**src/rtl/out_mix_pkg.sv**
```systemverilog
// Shared definitions for the out_mix_ser pixel serializer: register map,
// format-control bit positions, the formatted-pixel record and the
// per-pixel formatting rule applied when a beat is captured.
package out_mix_pkg;

  // Avalon-MM register addresses
  localparam logic [1:0] ADDR_FMT    = 2'd0;
  localparam logic [1:0] ADDR_BLANKC = 2'd1;
  localparam logic [1:0] ADDR_STATUS = 2'd2;
  localparam logic [1:0] ADDR_BEATS  = 2'd3;

  // Bit positions inside the FMT register
  localparam int SWAP   = 0;
  localparam int HINV   = 1;
  localparam int VINV   = 2;
  localparam int BFILL  = 3;
  localparam int FBLANK = 4;

  localparam int FMT_W = 5;
  localparam int PIX_W = 24;

  // One pixel as it leaves the serializer
  typedef struct packed {
    logic             de;
    logic             h_sync;
    logic             v_sync;
    logic [PIX_W-1:0] data;
  } pix_t;

  // Formats one lane. Force-blank beats blank-fill, which beats the
  // optional c0/c2 swap. Sync polarity inversion applies in every case.
  function automatic pix_t format_pixel(
    input logic [PIX_W-1:0] px,
    input logic             de,
    input logic             hs,
    input logic             vs,
    input logic [FMT_W-1:0] fmt,
    input logic [PIX_W-1:0] blankc
  );
    pix_t p;
    p.h_sync = hs ^ fmt[HINV];
    p.v_sync = vs ^ fmt[VINV];
    if (fmt[FBLANK]) begin
      p.de   = 1'b0;
      p.data = blankc;
    end else if (fmt[BFILL] && !de) begin
      p.de   = 1'b0;
      p.data = blankc;
    end else begin
      p.de   = de;
      p.data = fmt[SWAP] ? {px[7:0], px[15:8], px[23:16]} : px;
    end
    return p;
  endfunction

endpackage

```
**src/rtl/out_mix_regs.sv**
```systemverilog
// Control/status register file for out_mix_ser: FMT and BLANKC storage,
// sticky underflow flag with saturating counter, free-running beat
// counter and registered read-back.
module out_mix_regs
  import out_mix_pkg::*;
#(
  parameter int UF_CNT_W = 16
) (
  input  logic             clk,
  input  logic             reset_n,
  input  logic             capture,
  input  logic             underflow,
  input  logic [1:0]       control_address,
  input  logic             control_write,
  input  logic [31:0]      control_writedata,
  input  logic             control_read,
  output logic [31:0]      control_readdata,
  output logic [FMT_W-1:0] fmt,
  output logic [PIX_W-1:0] blankc
);

  logic                status_sel;
  logic                uf_event;
  logic                clr_sticky;
  logic                clr_count;
  logic                sticky;
  logic [UF_CNT_W-1:0] uf_count;
  logic [31:0]         beats;
  logic [31:0]         status_word;
  logic [31:0]         read_mux;
  logic                unused_wdata;

  assign unused_wdata = ^control_writedata[30:24];

  // Decode the write-side events that touch STATUS this cycle
  always_comb begin
    status_sel = control_write && (control_address == ADDR_STATUS);
    uf_event   = capture && underflow;
    clr_sticky = status_sel && control_writedata[0];
    clr_count  = status_sel && control_writedata[31];
  end

  // FMT and BLANKC are plain read/write storage
  always_ff @(posedge clk or negedge reset_n) begin
    if (!reset_n) begin
      fmt    <= '0;
      blankc <= '0;
    end else if (control_write) begin
      if (control_address == ADDR_FMT)
        fmt <= control_writedata[FMT_W-1:0];
      if (control_address == ADDR_BLANKC)
        blankc <= control_writedata[PIX_W-1:0];
    end
  end

  // Sticky flag: a new underflow wins over a simultaneous clear
  always_ff @(posedge clk or negedge reset_n) begin
    if (!reset_n)
      sticky <= 1'b0;
    else if (uf_event)
      sticky <= 1'b1;
    else if (clr_sticky)
      sticky <= 1'b0;
  end

  // Saturating underflow counter; clear plus increment on one edge yields 1
  always_ff @(posedge clk or negedge reset_n) begin
    if (!reset_n) begin
      uf_count <= '0;
    end else if (uf_event) begin
      if (clr_count)
        uf_count <= UF_CNT_W'(1);
      else if (uf_count != {UF_CNT_W{1'b1}})
        uf_count <= uf_count + UF_CNT_W'(1);
    end else if (clr_count) begin
      uf_count <= '0;
    end
  end

  // Beat counter advances on every capture edge and wraps freely
  always_ff @(posedge clk or negedge reset_n) begin
    if (!reset_n)
      beats <= '0;
    else if (capture)
      beats <= beats + 32'd1;
  end

  // Read-back multiplexer built from the current (pre-edge) register values
  always_comb begin
    status_word                 = '0;
    status_word[0]              = sticky;
    status_word[16 +: UF_CNT_W] = uf_count;
    read_mux = '0;
    case (control_address)
      ADDR_FMT:    read_mux = {{(32-FMT_W){1'b0}}, fmt};
      ADDR_BLANKC: read_mux = {{(32-PIX_W){1'b0}}, blankc};
      ADDR_STATUS: read_mux = status_word;
      ADDR_BEATS:  read_mux = beats;
      default:     read_mux = '0;
    endcase
  end

  // Read data is captured on a read strobe and held until the next read
  always_ff @(posedge clk or negedge reset_n) begin
    if (!reset_n)
      control_readdata <= '0;
    else if (control_read)
      control_readdata <= read_mux;
  end

endmodule

```
**src/rtl/out_mix_ser.sv**
```systemverilog
// Pixel serializer: divides clk into vid_clk, captures a multi-pixel beat
// once per vid_clk period, formats each lane and shifts the lanes out one
// pixel per clk, lane 0 first.
module out_mix_ser
  import out_mix_pkg::*;
#(
  parameter int PIX_PER_BEAT = 2,
  parameter int BPP          = 24,
  parameter int UF_CNT_W     = 16
) (
  input  logic                        clk,
  input  logic                        reset_n,
  output logic                        vid_clk,
  input  logic [PIX_PER_BEAT-1:0]     vid_datavalid,
  input  logic [PIX_PER_BEAT-1:0]     vid_h_sync,
  input  logic [PIX_PER_BEAT-1:0]     vid_v_sync,
  input  logic [PIX_PER_BEAT*BPP-1:0] vid_data,
  input  logic                        underflow,
  input  logic [1:0]                  control_address,
  input  logic                        control_write,
  input  logic [31:0]                 control_writedata,
  input  logic                        control_read,
  output logic [31:0]                 control_readdata,
  output logic                        de,
  output logic                        h_sync,
  output logic                        v_sync,
  output logic [PIX_W-1:0]            data
);

  localparam int              PH_W    = (PIX_PER_BEAT > 1) ? $clog2(PIX_PER_BEAT) : 1;
  localparam int              HALF    = (PIX_PER_BEAT + 1) / 2;
  localparam logic [PH_W-1:0] PH_LAST = PH_W'(PIX_PER_BEAT - 1);
  localparam logic [PH_W-1:0] PH_HALF = PH_W'(HALF);

  logic [PH_W-1:0]  ph;
  logic [PH_W-1:0]  ph_next;
  logic             started;
  logic             capture;
  logic             vid_clk_next;
  logic [FMT_W-1:0] fmt;
  logic [PIX_W-1:0] blankc;
  pix_t             lane_fmt [PIX_PER_BEAT];
  pix_t             shreg    [PIX_PER_BEAT-1];
  pix_t             out_pix;

  // Next phase; the very first edge after reset is forced to be a capture
  always_comb begin
    ph_next = '0;
    if (started && (ph != PH_LAST))
      ph_next = ph + PH_W'(1);
    capture      = (ph_next == '0);
    vid_clk_next = (ph_next < PH_HALF);
  end

  // Phase counter, start flag and the registered divided clock
  always_ff @(posedge clk or negedge reset_n) begin
    if (!reset_n) begin
      ph      <= '0;
      started <= 1'b0;
      vid_clk <= 1'b0;
    end else begin
      ph      <= ph_next;
      started <= 1'b1;
      vid_clk <= vid_clk_next;
    end
  end

  // Format every lane of the incoming beat with the current FMT/BLANKC
  always_comb begin
    for (int k = 0; k < PIX_PER_BEAT; k++) begin
      lane_fmt[k] = format_pixel(vid_data[k*BPP +: BPP], vid_datavalid[k],
                                 vid_h_sync[k], vid_v_sync[k], fmt, blankc);
    end
  end

  // Capture loads lane 0 to the outputs and parks the rest; otherwise shift
  always_ff @(posedge clk or negedge reset_n) begin
    if (!reset_n) begin
      out_pix <= '0;
      for (int i = 0; i < PIX_PER_BEAT - 1; i++)
        shreg[i] <= '0;
    end else if (capture) begin
      out_pix <= lane_fmt[0];
      for (int i = 0; i < PIX_PER_BEAT - 1; i++)
        shreg[i] <= lane_fmt[i+1];
    end else begin
      out_pix <= shreg[0];
      for (int i = 0; i < PIX_PER_BEAT - 2; i++)
        shreg[i] <= shreg[i+1];
      shreg[PIX_PER_BEAT-2] <= '0;
    end
  end

  assign de     = out_pix.de;
  assign h_sync = out_pix.h_sync;
  assign v_sync = out_pix.v_sync;
  assign data   = out_pix.data;

  out_mix_regs #(
    .UF_CNT_W (UF_CNT_W)
  ) u_regs (
    .clk               (clk),
    .reset_n           (reset_n),
    .capture           (capture),
    .underflow         (underflow),
    .control_address   (control_address),
    .control_write     (control_write),
    .control_writedata (control_writedata),
    .control_read      (control_read),
    .control_readdata  (control_readdata),
    .fmt               (fmt),
    .blankc            (blankc)
  );

endmodule

```
**config.mk**
```make
export PLATFORM = ihp-sg13g2
export DESIGN_NAME = out_mix_ser
export DESIGN_NICKNAME = d
export VERILOG_FILES = /design/src/rtl/out_mix_pkg.sv /design/src/rtl/out_mix_regs.sv /design/src/rtl/out_mix_ser.sv
export SDC_FILE = /design/constraint.sdc
export NUM_CORES = 1
export LEC_CHECK = 0
export BUFFER_PORTS_ARGS = -buffer_cell sg13g2_buf_4
export CAP_MARGIN = 25
export CELL_PAD_IN_SITES_DETAIL_PLACEMENT = 2
export CELL_PAD_IN_SITES_GLOBAL_PLACEMENT = 2
export CORE_MARGIN = 22
export CORE_UTILIZATION = 42
export DETAILED_ROUTE_END_ITERATION = 16
export GPL_ROUTABILITY_DRIVEN = 0
export GPL_TIMING_DRIVEN = 0
export PLACE_DENSITY = 0.95
export SYNTH_ARGS = -nofsm -noshare
export SYNTH_HDL_FRONTEND = slang
export SYNTH_SLANG_ARGS = --single-unit
```
**constraint.sdc**
```tcl
create_clock -name clk -period 1.9 [get_ports clk]
set_input_delay 0.38 -clock clk [delete_from_list [all_inputs] [get_ports clk]]
set_output_delay 0.38 -clock clk [all_outputs]
set_load 0.05 [all_outputs]
```
After elaboration in Yosys (flattened, before gate mapping)
Cells that the tools add are included.
{"block": "totals", "output_inout_bits": 60, "input_bits": 93, "elab_cells": 67, "register_bits": 167}
{"block": "classes", "bitwise": 6, "n_eq_ne": 4, "addsub": 3, "reduce_logical": 16, "order_cmp": 1, "n_mux": 20}
{"op": "24-bit 2-to-1 mux", "n": 6}
{"op": "32-bit one-hot mux with 4 select lines", "n": 1}
{"op": "16-bit 2-to-1 mux", "n": 4}
{"op": "27-bit 2-to-1 mux", "n": 2}
{"op": "32-bit by 1-bit adder with 32-bit output, second input constant", "n": 1}
{"op": "16-bit by 1-bit adder with 16-bit output, second input constant", "n": 1}
{"op": "16-bit inequality test, second input constant", "n": 1}
{"op": "1-bit logical AND", "n": 7}
{"op": "1-bit 2-to-1 mux", "n": 7}
{"op": "2-bit AND reduction", "n": 3}
{"op": "2-bit nonzero test", "n": 3}
{"op": "2-bit == test, second input constant", "n": 2}
{"op": "1-bit bitwise XOR", "n": 4}
{"op": "2-bit by 1-bit == test with 1-bit output, second input constant", "n": 1}
{"op": "1-bit logical NOT", "n": 2}
{"op": "2-bit logical NOT", "n": 1}
{"op": "1-bit NOT", "n": 2}
{"op": "1-bit adder, second input constant", "n": 1}
{"op": "1-bit less-than comparator, second input constant", "n": 1}

Logic depth before layout (Yosys ltp)
Gate-level depths: netlist (run 1).
{"block": "depth", "depth_word": 7, "depth_mapped": 8, "mapped_depth_nobuf": 5}

Modules after synthesis
Synthesis (run 1) repeated with hierarchy kept, for this count alone.
{"block": "unflattened", "cells_unflattened": 808, "hier_area_um2": 15189.7}
{"module": "out_mix_regs", "seq_area_each_um2": 5388.8, "cells_each": 468, "area_per_inst_um2": 9265.7, "instances": 1}
{"module": "out_mix_ser", "seq_area_each_um2": 2792.4, "cells_each": 340, "area_per_inst_um2": 5924.0, "instances": 1}

Least setup slack after synthesis (run 1)
OpenSTA, ideal clock, no wires.
{"block": "synth_path", "path_kind": "input port to flip-flop", "startpoint": "in underflow", "endpoint": "reg u_regs.uf_count[10]", "path_buffers": 1, "t_arrival_ps": 1077, "setup_time_ps": 122, "path_stages": 5, "slack_ps": 702, "required_ps": 1778, "path_cell_list": "and4_1 -> nand3_1 -> buf_2 -> nor4_1 -> mux2_1"}
{"block": "synth_between", "elab_chain_cells": 3}
{"item": "start, declared", "line_no": "out_mix_ser.sv:18", "text": "input logic underflow,"}
{"item": "1-bit logical AND *", "line_no": "out_mix_regs.sv:38", "text": "uf_event = capture && underflow;"}
{"item": "2-bit nonzero test (no source line)"}
{"item": "2-bit AND reduction (no source line)"}
{"item": "end signal, assigned", "line_no": "out_mix_regs.sv:74", "text": "uf_count <= uf_count + UF_CNT_W'(1);"}
{"item": "end, declared", "line_no": "out_mix_regs.sv:27", "text": "logic [UF_CNT_W-1:0] uf_count;"}
Mark *: on every way between the ends. The rest lies on a longest branch, timed or not.
A chain may end at the register's enable or synchronous reset.

Final worst setup path (run 1)
{"block": "layout_path", "startpoint": "reg started", "endpoint": "reg out_pix (netlist bit data[19])"}
{"block": "layout_between", "elab_chain_cells": 3}
{"item": "start, declared", "line_no": "out_mix_ser.sv:37", "text": "logic started;"}
{"item": "start signal, assigned", "line_no": "out_mix_ser.sv:59", "text": "started <= 1'b0;"}
{"item": "start signal, assigned", "line_no": "out_mix_ser.sv:63", "text": "started <= 1'b1;"}
{"item": "1-bit logical AND", "line_no": "out_mix_ser.sv:49", "text": "if (started && (ph != PH_LAST))"}
{"item": "1-bit 2-to-1 mux", "line_no": "out_mix_ser.sv:49"}
{"item": "27-bit 2-to-1 mux", "line_no": "out_mix_ser.sv:82", "text": "end else if (capture) begin"}
{"item": "end signal, assigned", "line_no": "out_mix_ser.sv:83", "text": "out_pix <= lane_fmt[0];"}
{"item": "end signal, assigned", "line_no": "out_mix_ser.sv:87", "text": "out_pix <= shreg[0];"}
{"item": "end, declared", "line_no": "out_mix_ser.sv:44", "text": "pix_t out_pix;"}
No other way between the ends.

==> impl_metrics.py, run 1 <==
metrics = {
    "setup_path": {
        "cp-end-kind": "register",
        "path_buf_inv": 7,
        "worstPathArrival_ns": 1.98,
        "path_max_fanout": 8,
        "crit_slowest_cell": "buf_1",
        "r2r_slack_ns": 0.18,
        "required_ns": 2.16,
        "slowest_delay_ns": 0.26,
        "cp_common_cell": "buf_2",
        "path_class": "reg2reg",
        "crit_family": "buffers and inverters",
        "start_kind": "register",
        "crit_chain": "nor2b_1 > buf_2 > inv_4 > buf_1 > buf_2 > buf_2 > buf_2 > buf_1 > mux2_1",
    },
    "yosys": {
        "synth_flop_cell": "dfrbpq_1",
        "synth_cells": 736,
        "syn_area_per_cell_um2": 20.1,
        "synth_seq_cells": 167,
        "synth.top_cells.by_area": "dfrbpq_1 55%, mux2_1 15%, a21oi_1 3.3%, nor2_1 2.9%, xnor2_1 2.2%",
        "yosys.area.top_type": "dfrbpq_1",
        "synth.top_cell.area_share_pct": 55.3,
        "syn_nets": 829,
        "yosysWarningCount": 1,
        "yosys.cell_types.count": 34,
        "yosysSeqAreaShare_pct": 55.3,
        "syn-cell-area_um2": 14800,
    },
    "clock_network": {
        "clkTransAtPathRegs_ns": 0.03,
        "cts_tree": "done",
        "numCtsBuffers": 49,
        "htreeDepth": 5,
        "post-cts-setup-buffers": 0,
        "insertion_delay_ns": 0.38,
        "root_buffer": "buf_8",
        "post_cts_resize_count": 0,
        "cts.sinks": 167,
        "cts_buffer_depth": 3,
        "cts_hold_buf": 0,
    },
    "pwr": {
        "power.switching_w": 0.00275,
        "combPwrFrac_pct": 17.1,
        "clock_power_share_pct": 32.8,
        "cellLeakagePower_nw": 1130,
        "intPower_w": 0.00886,
        "max-vdd-ir-drop_mv": 7.39,
        "swShare_pct": 23.7,
        "p_seq_share_pct": 50.0,
        "powerDensity_nw_per_um2": 615,
    },
    "finish": {
        "n_antenna_cell": 0,
        "layout.nets": 1087,
        "drive_gt1_share_pct": 23.7,
        "post-route-util_pct": 54.4,
        "fin_area_um2": 18900,
        "syn_to_final_growth_pct": 27.6,
    },
    "timing": {
        "finalMaxSlewViolations": 0,
        "finalHoldViolCount": 0,
        "fin_setup_tns_ns": 0,
        "slew_headroom_pct": 83.9,
        "fin_crit_sh_pct": 90.7,
        "worst_slew_pin_slew_ns": 0.404,
        "rsz0062_at_grt": "no",
        "setup_viol": 0,
        "max_freq_ghz": 0.581,
        "period_needed_ns": 1.72,
        "clock_skew_ns": 0.0158,
        "drv_fanout": 1,
    },
    "outcome": {
        "violations": "max-fanout violations",
        "status": "finished, violations left",
    },
    "routing": {
        "ant_nets": 0,
        "drt-initial-drc-count": 436,
        "drt_wl_total_mm": 46.9,
        "remaining_drc_errors": 0,
        "num_vias": 7179,
        "wl_per_cell_um": 47.0,
        "vias_per_cell": 7.19,
        "dr.pass1.iters": 4,
    },
    "run": {
        "cap_violations": 0,
    },
    "floorplanning": {
        "die_y_um": 232,
        "die_w_um": 232,
        "core_area_um2": 34700,
        "start_util_pct": 42.7,
        "num_rows": 49,
        "taps": 0,
        "dieArea_um2": 53700,
        "io_pins": 153,
    },
    "place": {
        "place_area_um2": 17300,
        "numPortBuffers": 142,
        "dp_hpwl_mm": 31.9,
    },
    "global_routing": {
        "grt_overflow": 0,
        "track_usage_pct": 11.5,
        "grt_pass1_vias": 7613,
        "grt_max_degree": 17,
        "antenna_found_initial": 0,
        "grt_pass1_wl_mm": 67.7,
    },
    "worst_hold_path": {
        "hold_class": "in2reg",
    },
}
final timing paths:
check / from / to / depth (start not counted)
max: started / data[19] / 9
min: vid_data[35] / shreg[11] / 3
max reg2reg: started / data[19] / 9
min reg2reg: u_regs.beats[31] / u_regs.beats[31] / 1
max in group asynchronous: reset_n / data[19] / 6
min in group asynchronous: reset_n / u_regs.control_readdata[14] / 3
cells in the mapped netlist, types with 2 or more instances:
| master | n |
|---|---|
| or2_1 | 2 |
| and2_1 | 16 |
| or3_1 | 2 |
| nand3_1 | 10 |
| nand2b_1 | 19 |
| xnor2_1 | 22 |
| inv_1 | 15 |
| nand2_1 | 39 |
| a22oi_1 | 12 |
| nand3b_1 | 5 |
| buf_1 | 24 |
| and4_1 | 8 |
| a21o_1 | 3 |
| dfrbpq_1 | 167 |
| nand4_1 | 14 |
| nor4_1 | 5 |
| a21oi_1 | 53 |
| nor3_1 | 28 |
| mux2_1 | 126 |
| and3_1 | 3 |
| nor3_2 | 6 |
| nor2b_1 | 13 |
| buf_2 | 22 |
| nor2_1 | 60 |
| xor2_1 | 14 |
| a21oi_2 | 2 |
| nor4_2 | 5 |
| o21ai_1 | 29 |
| buf_8 | 5 |
| buf_4 | 3 |
layout by cell type (no fill, tap or decap), drive strengths merged, types with 5 or more instances in the layout:
cell | Yosys | final
nor2b | 13 | 13
and4 | 8 | 8
xnor2 | 22 | 22
dfrbpq | 167 | 167
nor3 | 34 | 34
nand3b | 5 | 5
and2 | 16 | 16
mux2 | 126 | 126
nand3 | 10 | 10
nand4 | 14 | 14
xor2 | 14 | 14
nand2b | 19 | 19
a21oi | 55 | 55
nor2 | 61 | 61
o21ai | 29 | 29
inv | 16 | 23
nand2 | 39 | 39
buf | 54 | 310
a22oi | 12 | 12
nor4 | 10 | 10
cells by family after synthesis:
| group | count (synthesis) | share of synthesized area [%] |
|---|---|---|
| AO/OA/AOI/OAI | 99 | 6.36 |
| other | 1 | 0.0491 |
| flip-flops | 167 | 55.3 |
| AND/OR/NAND/NOR | 236 | 14.8 |
| XOR/XNOR | 36 | 3.53 |
| multiplexers | 127 | 15.7 |
| buffers and inverters | 70 | 4.25 |
routing by layer:
metal / up-vias / share of wire, % / track usage (%) / wire length, um
Metal1: 3217 / - / - / -
Metal2: 3684 / 55 / 31.2 / 26000
Metal3: 278 / 39 / 15.9 / 18400
Metal4: 0 / 5.4 / 0.935 / 2540
Metal5: - / 0 / 0 / 0
registers in the layout (all words and copies together) (netlist names):
| signal | flops |
|---|---|
| u_regs.uf_count | 16 |
| data | 24 |
| ph | 1 |
| v_sync | 1 |
| u_regs.fmt | 5 |
| u_regs.beats | 32 |
| h_sync | 1 |
| started | 1 |
| u_regs.sticky | 1 |
| de | 1 |
| shreg | 27 |
| u_regs.control_readdata | 32 |
| vid_clk | 1 |
| u_regs.blankc | 24 |
power groups by stage:
stage,clock [W],combinational (W),sequential (W)
after floorplan,0,0.000816,0.00603
after global placement,0,0.00176,0.00578
after detailed placement,0,0.00189,0.00581
after CTS,0.00379,0.00199,0.00581
after global routing,0.00395,0.00210,0.00585
final,0.00381,0.00199,0.00581
stage by stage:
| stage | hold WS, ns | setup WS, ns | total power (W) | cells |
|---|---|---|---|---|
| floorplan | 0.253 | 0.702 | 0.00685 | 736 |
| global placement | 0.263 | 0.137 | 0.00754 | 878 |
| detailed placement | 0.267 | 0.128 | 0.00769 | 943 |
| CTS | 0.171 | 0.0884 | 0.0116 | 999 |
| global route | 0.140 | 0.0932 | 0.0119 | 999 |
| finish | 0.184 | 0.177 | 0.0116 | 999 |
worst reg2reg max path, stage delays in order, from the launching register on:
cell      delay, ns
dfrbpq_1       0.17
nor2b_1        0.07
buf_2          0.11
inv_4          0.04
buf_1          0.20
buf_2          0.18
buf_2          0.19
buf_2          0.16
buf_1          0.26
mux2_1         0.23
layout make-up:
cell class,count,area (um2)
Timing Repair Buffer,207,2530
Fill cell,1980,15800
Clock buffer,49,1500
Buffer,54,535
Sequential cell,167,8180
Inverter,16,92.5
Multi-Input combinational cell,498,5970
Tie cell,1,7.26
Clock inverter,7,38.1
No activity file was read; power rests on OpenSTA's default activity.
==> run 2, diff against run 1 <==
Settings changed: CORE_UTILIZATION 42 to 39, PLACE_DENSITY 0.95 to 0.89.
Clock period 1.9 ns to 1.7 ns, I/O delays scaled along.
==> run 2 against run 1 <==
Effect of this change: the flow still finishes with violations (max-fanout violations); cell area about the same; sequential share of layout area about the same; critical endpoint is now u_regs.beats[27]; count of clock-buffer cells in the layout unchanged; first-iteration DRC count decreased by 2.5%; highest routed layer is now Metal5; register-to-register slack got worse by 0.07 ns.
==> impl_metrics.py, run 2 (synthesis gave the netlist of run 1 again) <==
metrics = {
    "pwr": {
        "p_seq_share_pct": 50.6,
        "powerDensity_nw_per_um2": 677,
        "combPwrFrac_pct": 16.7,
        "cellLeakagePower_nw": 1300,
        "intPower_w": 0.00990,
        "swShare_pct": 22.5,
        "power.switching_w": 0.00288,
        "max-vdd-ir-drop_mv": 13.0,
        "fin_total_pwr_w": 0.0128,
        "clock_power_share_pct": 32.8,
    },
    "setup_path": {
        "path_max_fanout": 8,
        "worstPathArrival_ns": 1.84,
        "required_ns": 1.95,
        "start_kind": "register",
        "r2r_slack_ns": 0.11,
        "cp-end-kind": "register",
        "path_class": "reg2reg",
    },
    "outcome": {
        "violations": "max-fanout violations",
        "status": "finished, violations left",
    },
    "finish": {
        "fin_area_um2": 18900,
        "multi_input_area_um2": 5970,
        "final_common_cell": "dfrbpq_1",
        "n_antenna_cell": 0,
        "drive_gt1_share_pct": 23.9,
        "regArea_um2": 8180,
        "post-route-util_pct": 50.4,
        "layout.nets": 1087,
        "fin_cells": 999,
        "nFillCells": 2179,
        "final_cell_mix": "167 x dfrbpq_1, 145 x buf_4, 126 x mux2_1",
        "syn_to_final_growth_pct": 27.6,
        "largestRegisters": "u_regs.beats x32, u_regs.control_readdata x32, shreg x27",
    },
    "routing": {
        "vias_per_cell": 6.64,
        "drt-initial-drc-count": 425,
        "num_vias": 6632,
        "wl_per_cell_um": 41.7,
        "wl_metal3_mm": 17.1,
        "wl_metal4_mm": 1.14,
        "ant_nets": 0,
        "drt_wl_total_mm": 41.6,
        "wl_metal2_mm": 23.4,
        "dr.pass1.iters": 4,
        "remaining_drc_errors": 0,
    },
    "clock_network": {
        "post-cts-setup-buffers": 0,
        "cts_buffer_depth": 3,
        "insertion_delay_ns": 0.38,
        "htreeDepth": 5,
        "root_buffer": "buf_8",
        "cts_tree": "done",
        "clkTransAtPathRegs_ns": 0.03,
        "numCtsBuffers": 49,
        "cts.sinks": 167,
    },
    "timing": {
        "finalHoldViolCount": 0,
        "slew_headroom_pct": 86.3,
        "finalMaxSlewViolations": 0,
        "rsz0062_at_grt": "no",
        "max_freq_ghz": 0.627,
        "fin_crit_sh_pct": 93.8,
        "whs_ns": 0.137,
        "clock_skew_ns": 0.00701,
        "setup_viol": 0,
        "period_needed_ns": 1.59,
        "drv_fanout": 1,
        "worst_slew_pin_slew_ns": 0.343,
    },
    "global_routing": {
        "use_metal3_pct": 14.1,
        "track_usage_pct": 9.66,
        "grtUsagemetal2_pct": 25.5,
        "grt_max_degree": 17,
        "top_usage_layer": "Metal2",
        "antenna_found_initial": 0,
        "grt_overflow": 0,
        "grt_pass1_vias": 7262,
        "grt_pass1_wl_mm": 61.1,
        "grtUsagemetal4_pct": 0.297,
    },
    "place": {
        "place_area_um2": 17300,
        "dp_hpwl_mm": 30.4,
        "numPortBuffers": 142,
        "dp.cells": 943,
    },
    "worst_hold_path": {
        "hold_class": "in2reg",
    },
    "run": {
        "cap_violations": 0,
    },
    "floorplanning": {
        "die_w_um": 239,
        "num_rows": 51,
        "dieArea_um2": 57000,
        "core_area_um2": 37500,
        "taps": 0,
        "io_pins": 153,
        "start_util_pct": 39.5,
        "die_y_um": 239,
    },
}
[run 2: changes by cell type in the layout (fill, tap and decap cells not counted)]
cell | previous run | this run
buf_1 | 88 | 86
buf_2 | 23 | 25
[run 2: final cells by class]
class | count | area share [%]
buffer | 54 | 2.84
clock buffer | 49 | 7.97
clock inverter | 7 | 0.202
inverter | 16 | 0.490
multi-input combinational | 498 | 31.7
sequential | 167 | 43.4
tie | 1 | 0.0385
timing repair buffer | 207 | 13.5
[run 2: per-stage QoR]
step	TNS (ns)	worst slack (ns)
6_report	0	0.106
5_1_grt	0	0.0122
4_1_cts	0	0.0643
3_5_place_dp	-0.0512	-0.0169
3_3_place_gp	-1.93	-0.0486
2_1_floorplan	0	0.542
[run 2: critical path: stages (launching register included)]
cell and delay, ns:
dfrbpq_1 0.18, nor2b_1 0.08, buf_2 0.10, inv_4 0.03
buf_1 0.17, nand4_1 0.15, buf_4 0.15, buf_8 0.09
buf_1 0.18, nor3_1 0.20, xnor2_1 0.13
[run 2: repair_timing]
item / CTS / global route
pin swaps: 0 / 0
setup endpoints to repair: 15 / 15
hold buffers: 0 / 0
gates resized for setup: 1 / 2
[run 2: power by group through the flow]
stage / registers (W) / clock network, W / logic (W)
2_1_floorplan: 0.00674 / 0 / 0.000912
3_3_place_gp: 0.00647 / 0 / 0.00197
3_5_place_dp: 0.00648 / 0 / 0.00209
4_1_cts: 0.00646 / 0.00420 / 0.00214
5_1_grt: 0.00651 / 0.00438 / 0.00227
6_report: 0.00646 / 0.00419 / 0.00213
[run 2: routing by layer]
| metal | vias up | part of all wire [%] |
|---|---|---|
| Metal5 | - | 0.017 |
| Metal4 | 2 | 2.7 |
| Metal3 | 135 | 41 |
| Metal2 | 3274 | 56 |
| Metal1 | 3221 | - |
[run 2: final timing paths]
check | from | endpoint | cells after the start
max | started | u_regs.beats[27] | 10
min | vid_data[36] | shreg[12] | 3
max reg2reg | started | u_regs.beats[27] | 10
min reg2reg | u_regs.beats[31] | u_regs.beats[31] | 1
max in group asynchronous | reset_n | u_regs.control_readdata[3] | 5
min in group asynchronous | reset_n | v_sync | 2
==> run 3, diff against run 2 <==
Settings changed: CORE_ASPECT_RATIO set to 1.2.
==> run 3 against run 2 <==
Effect of this change: via count down 1.2%; non-clock buffer count up 2; largest cell class unchanged; the run still ends with max-fanout violations unresolved; die area up 0.12%; core utilization down 0.12 points.
==> impl_metrics.py, run 3 (synthesis gave the netlist of run 1 again) <==
metrics = {
    "timing": {
        "fin_setup_tns_ns": 0,
        "slew_headroom_pct": 84.5,
        "fin_crit_sh_pct": 93.0,
        "finalHoldViolCount": 0,
        "drv_fanout": 1,
        "max_freq_ghz": 0.632,
        "period_needed_ns": 1.58,
        "finalMaxSlewViolations": 0,
        "whs_ns": 0.139,
        "setup_viol": 0,
        "fin_ws_ns": 0.119,
        "clock_skew_ns": 0.00598,
        "worst_slew_pin_slew_ns": 0.389,
        "rsz0062_at_grt": "no",
    },
    "clock_network": {
        "insertion_delay_ns": 0.37,
        "cts_hold_buf": 0,
        "root_buffer": "buf_8",
        "cts_tree": "done",
        "htreeDepth": 5,
        "cts_buffer_depth": 3,
        "clkTransAtPathRegs_ns": 0.03,
        "numCtsBuffers": 49,
        "cts.sinks": 167,
    },
    "run": {
        "cap_violations": 0,
    },
    "finish": {
        "drive_gt1_share_pct": 23.9,
        "final_cell_mix": "167 x dfrbpq_1, 145 x buf_4, 126 x mux2_1",
        "final_common_cell": "dfrbpq_1",
        "n_antenna_cell": 0,
        "largestRegisters": "u_regs.beats x32, u_regs.control_readdata x32, shreg x27",
        "nFillCells": 2184,
        "layout.nets": 1089,
        "syn_to_final_growth_pct": 27.7,
    },
    "routing": {
        "dr.pass1.iters": 4,
        "wl_metal4_um": 863,
        "wl_metal2_mm": 23.5,
        "ant_nets": 0,
        "drt-initial-drc-count": 356,
        "drt_wl_total_mm": 40.0,
        "num_vias": 6550,
        "vias_per_cell": 6.54,
        "remaining_drc_errors": 0,
        "wl_metal3_mm": 15.7,
        "wl_per_cell_um": 40.0,
    },
    "floorplanning": {
        "core_area_um2": 37600,
        "dieArea_um2": 57100,
        "die_y_um": 257,
        "start_util_pct": 39.3,
        "io_pins": 153,
        "taps": 0,
        "num_rows": 56,
        "die_w_um": 222,
    },
    "setup_path": {
        "start_kind": "register",
        "crit_family": "buffers and inverters",
        "startpoint": "started",
        "slowest_delay_ns": 0.19,
        "path_class": "reg2reg",
        "cp_common_cell": "buf_1",
        "crit_slowest_cell": "buf_1",
        "required_ns": 1.94,
        "r2r-start": "started",
        "worstPathArrival_ns": 1.82,
        "crit_chain": "nor2b_1 > buf_2 > inv_4 > buf_1 > nand4_1 > buf_4 > buf_8 > buf_1 > nor3_1 > xnor2_1",
        "path_buf_inv": 6,
        "cp-end-kind": "register",
        "path_max_fanout": 8,
    },
    "global_routing": {
        "antenna_found_initial": 0,
        "grt_max_degree": 17,
        "grt_pass1_vias": 7109,
        "grt_overflow": 0,
        "track_usage_pct": 9.49,
        "grt_pass1_wl_mm": 58.7,
    },
    "outcome": {
        "status": "finished, violations left",
        "violations": "max-fanout violations",
    },
    "pwr": {
        "cellLeakagePower_nw": 1310,
        "powerDensity_nw_per_um2": 675,
        "fin_total_pwr_w": 0.0127,
        "max-vdd-ir-drop_mv": 14.5,
    },
    "place": {
        "dp_hpwl_mm": 30.0,
        "numPortBuffers": 142,
        "pre_cts_slack_ns": -0.0656,
    },
    "worst_hold_path": {
        "hold_class": "in2reg",
        "worstHoldStart": "vid_data[34]",
    },
}
[run 3: changes by cell type in the layout (fill, tap and decap cells not counted), sizes merged]
| cell | previous run | this run |
|---|---|---|
| buf | 310 | 312 |
[run 3: final timing paths]
kind / to / slack, ns / cells after the start
setup / recovery: u_regs.beats[23] / 0.12 / 10
hold / removal: shreg[10] / 0.14 / 3
setup reg to reg: u_regs.beats[23] / 0.12 / 10
hold reg to reg: u_regs.beats[31] / 0.28 / 1
max in group asynchronous: u_regs.beats[7] / 0.61 / 5
min in group asynchronous: u_regs.control_readdata[30] / 0.57 / 3
[run 3: timing repair]
item                       4_1_cts  5_1_grt
pin swaps                        0        0
setup endpoints to repair       15       15
setup buffers                    0        0
gates resized for setup          1        2
[run 3: final cells by class]
type	count	area, um2	share of cell area, %
Sequential cell	167	8180	43.3
Inverter	16	92.5	0.490
Clock buffer	49	1500	7.97
Timing Repair Buffer	209	2550	13.5
Tie cell	1	7.26	0.0384
Clock inverter	7	38.1	0.202
Multi-Input combinational cell	498	5970	31.6
Buffer	54	535	2.83
[run 3: worst min-delay path, delay by kind of cell]
family	cells	cell delay, ns
buffers and inverters	1	0.06
AO/OA/AOI/OAI	1	0.05
AND/OR/NAND/NOR	1	0.03
[run 3: through the flow]
stage	instances	utilization (%)	cell area [um2]
after floorplan	736	-	14800
after global routing	1001	50.2	18900
after detailed placement	945	46.1	17300
final	1001	50.2	18900
after global placement	878	44.8	16900
after CTS	1001	50.2	18900
[run 3: routing by layer]
| metal | part of all wire [%] | track usage (%) | vias up |
|---|---|---|---|
| Metal5 | 0 | 0 | - |
| Metal4 | 2.2 | 0.250 | 0 |
| Metal3 | 39 | 13.0 | 95 |
| Metal2 | 59 | 26.3 | 3225 |
| Metal1 | - | - | 3230 |
[run 3: power breakdown]
group	switching, W	total [W]	internal (W)
Sequential	0.000316	0.00644	0.00612
Clock	0.00135	0.00416	0.00280
Combinational	0.00117	0.00215	0.000975
Total	0.00284	0.0127	0.00990
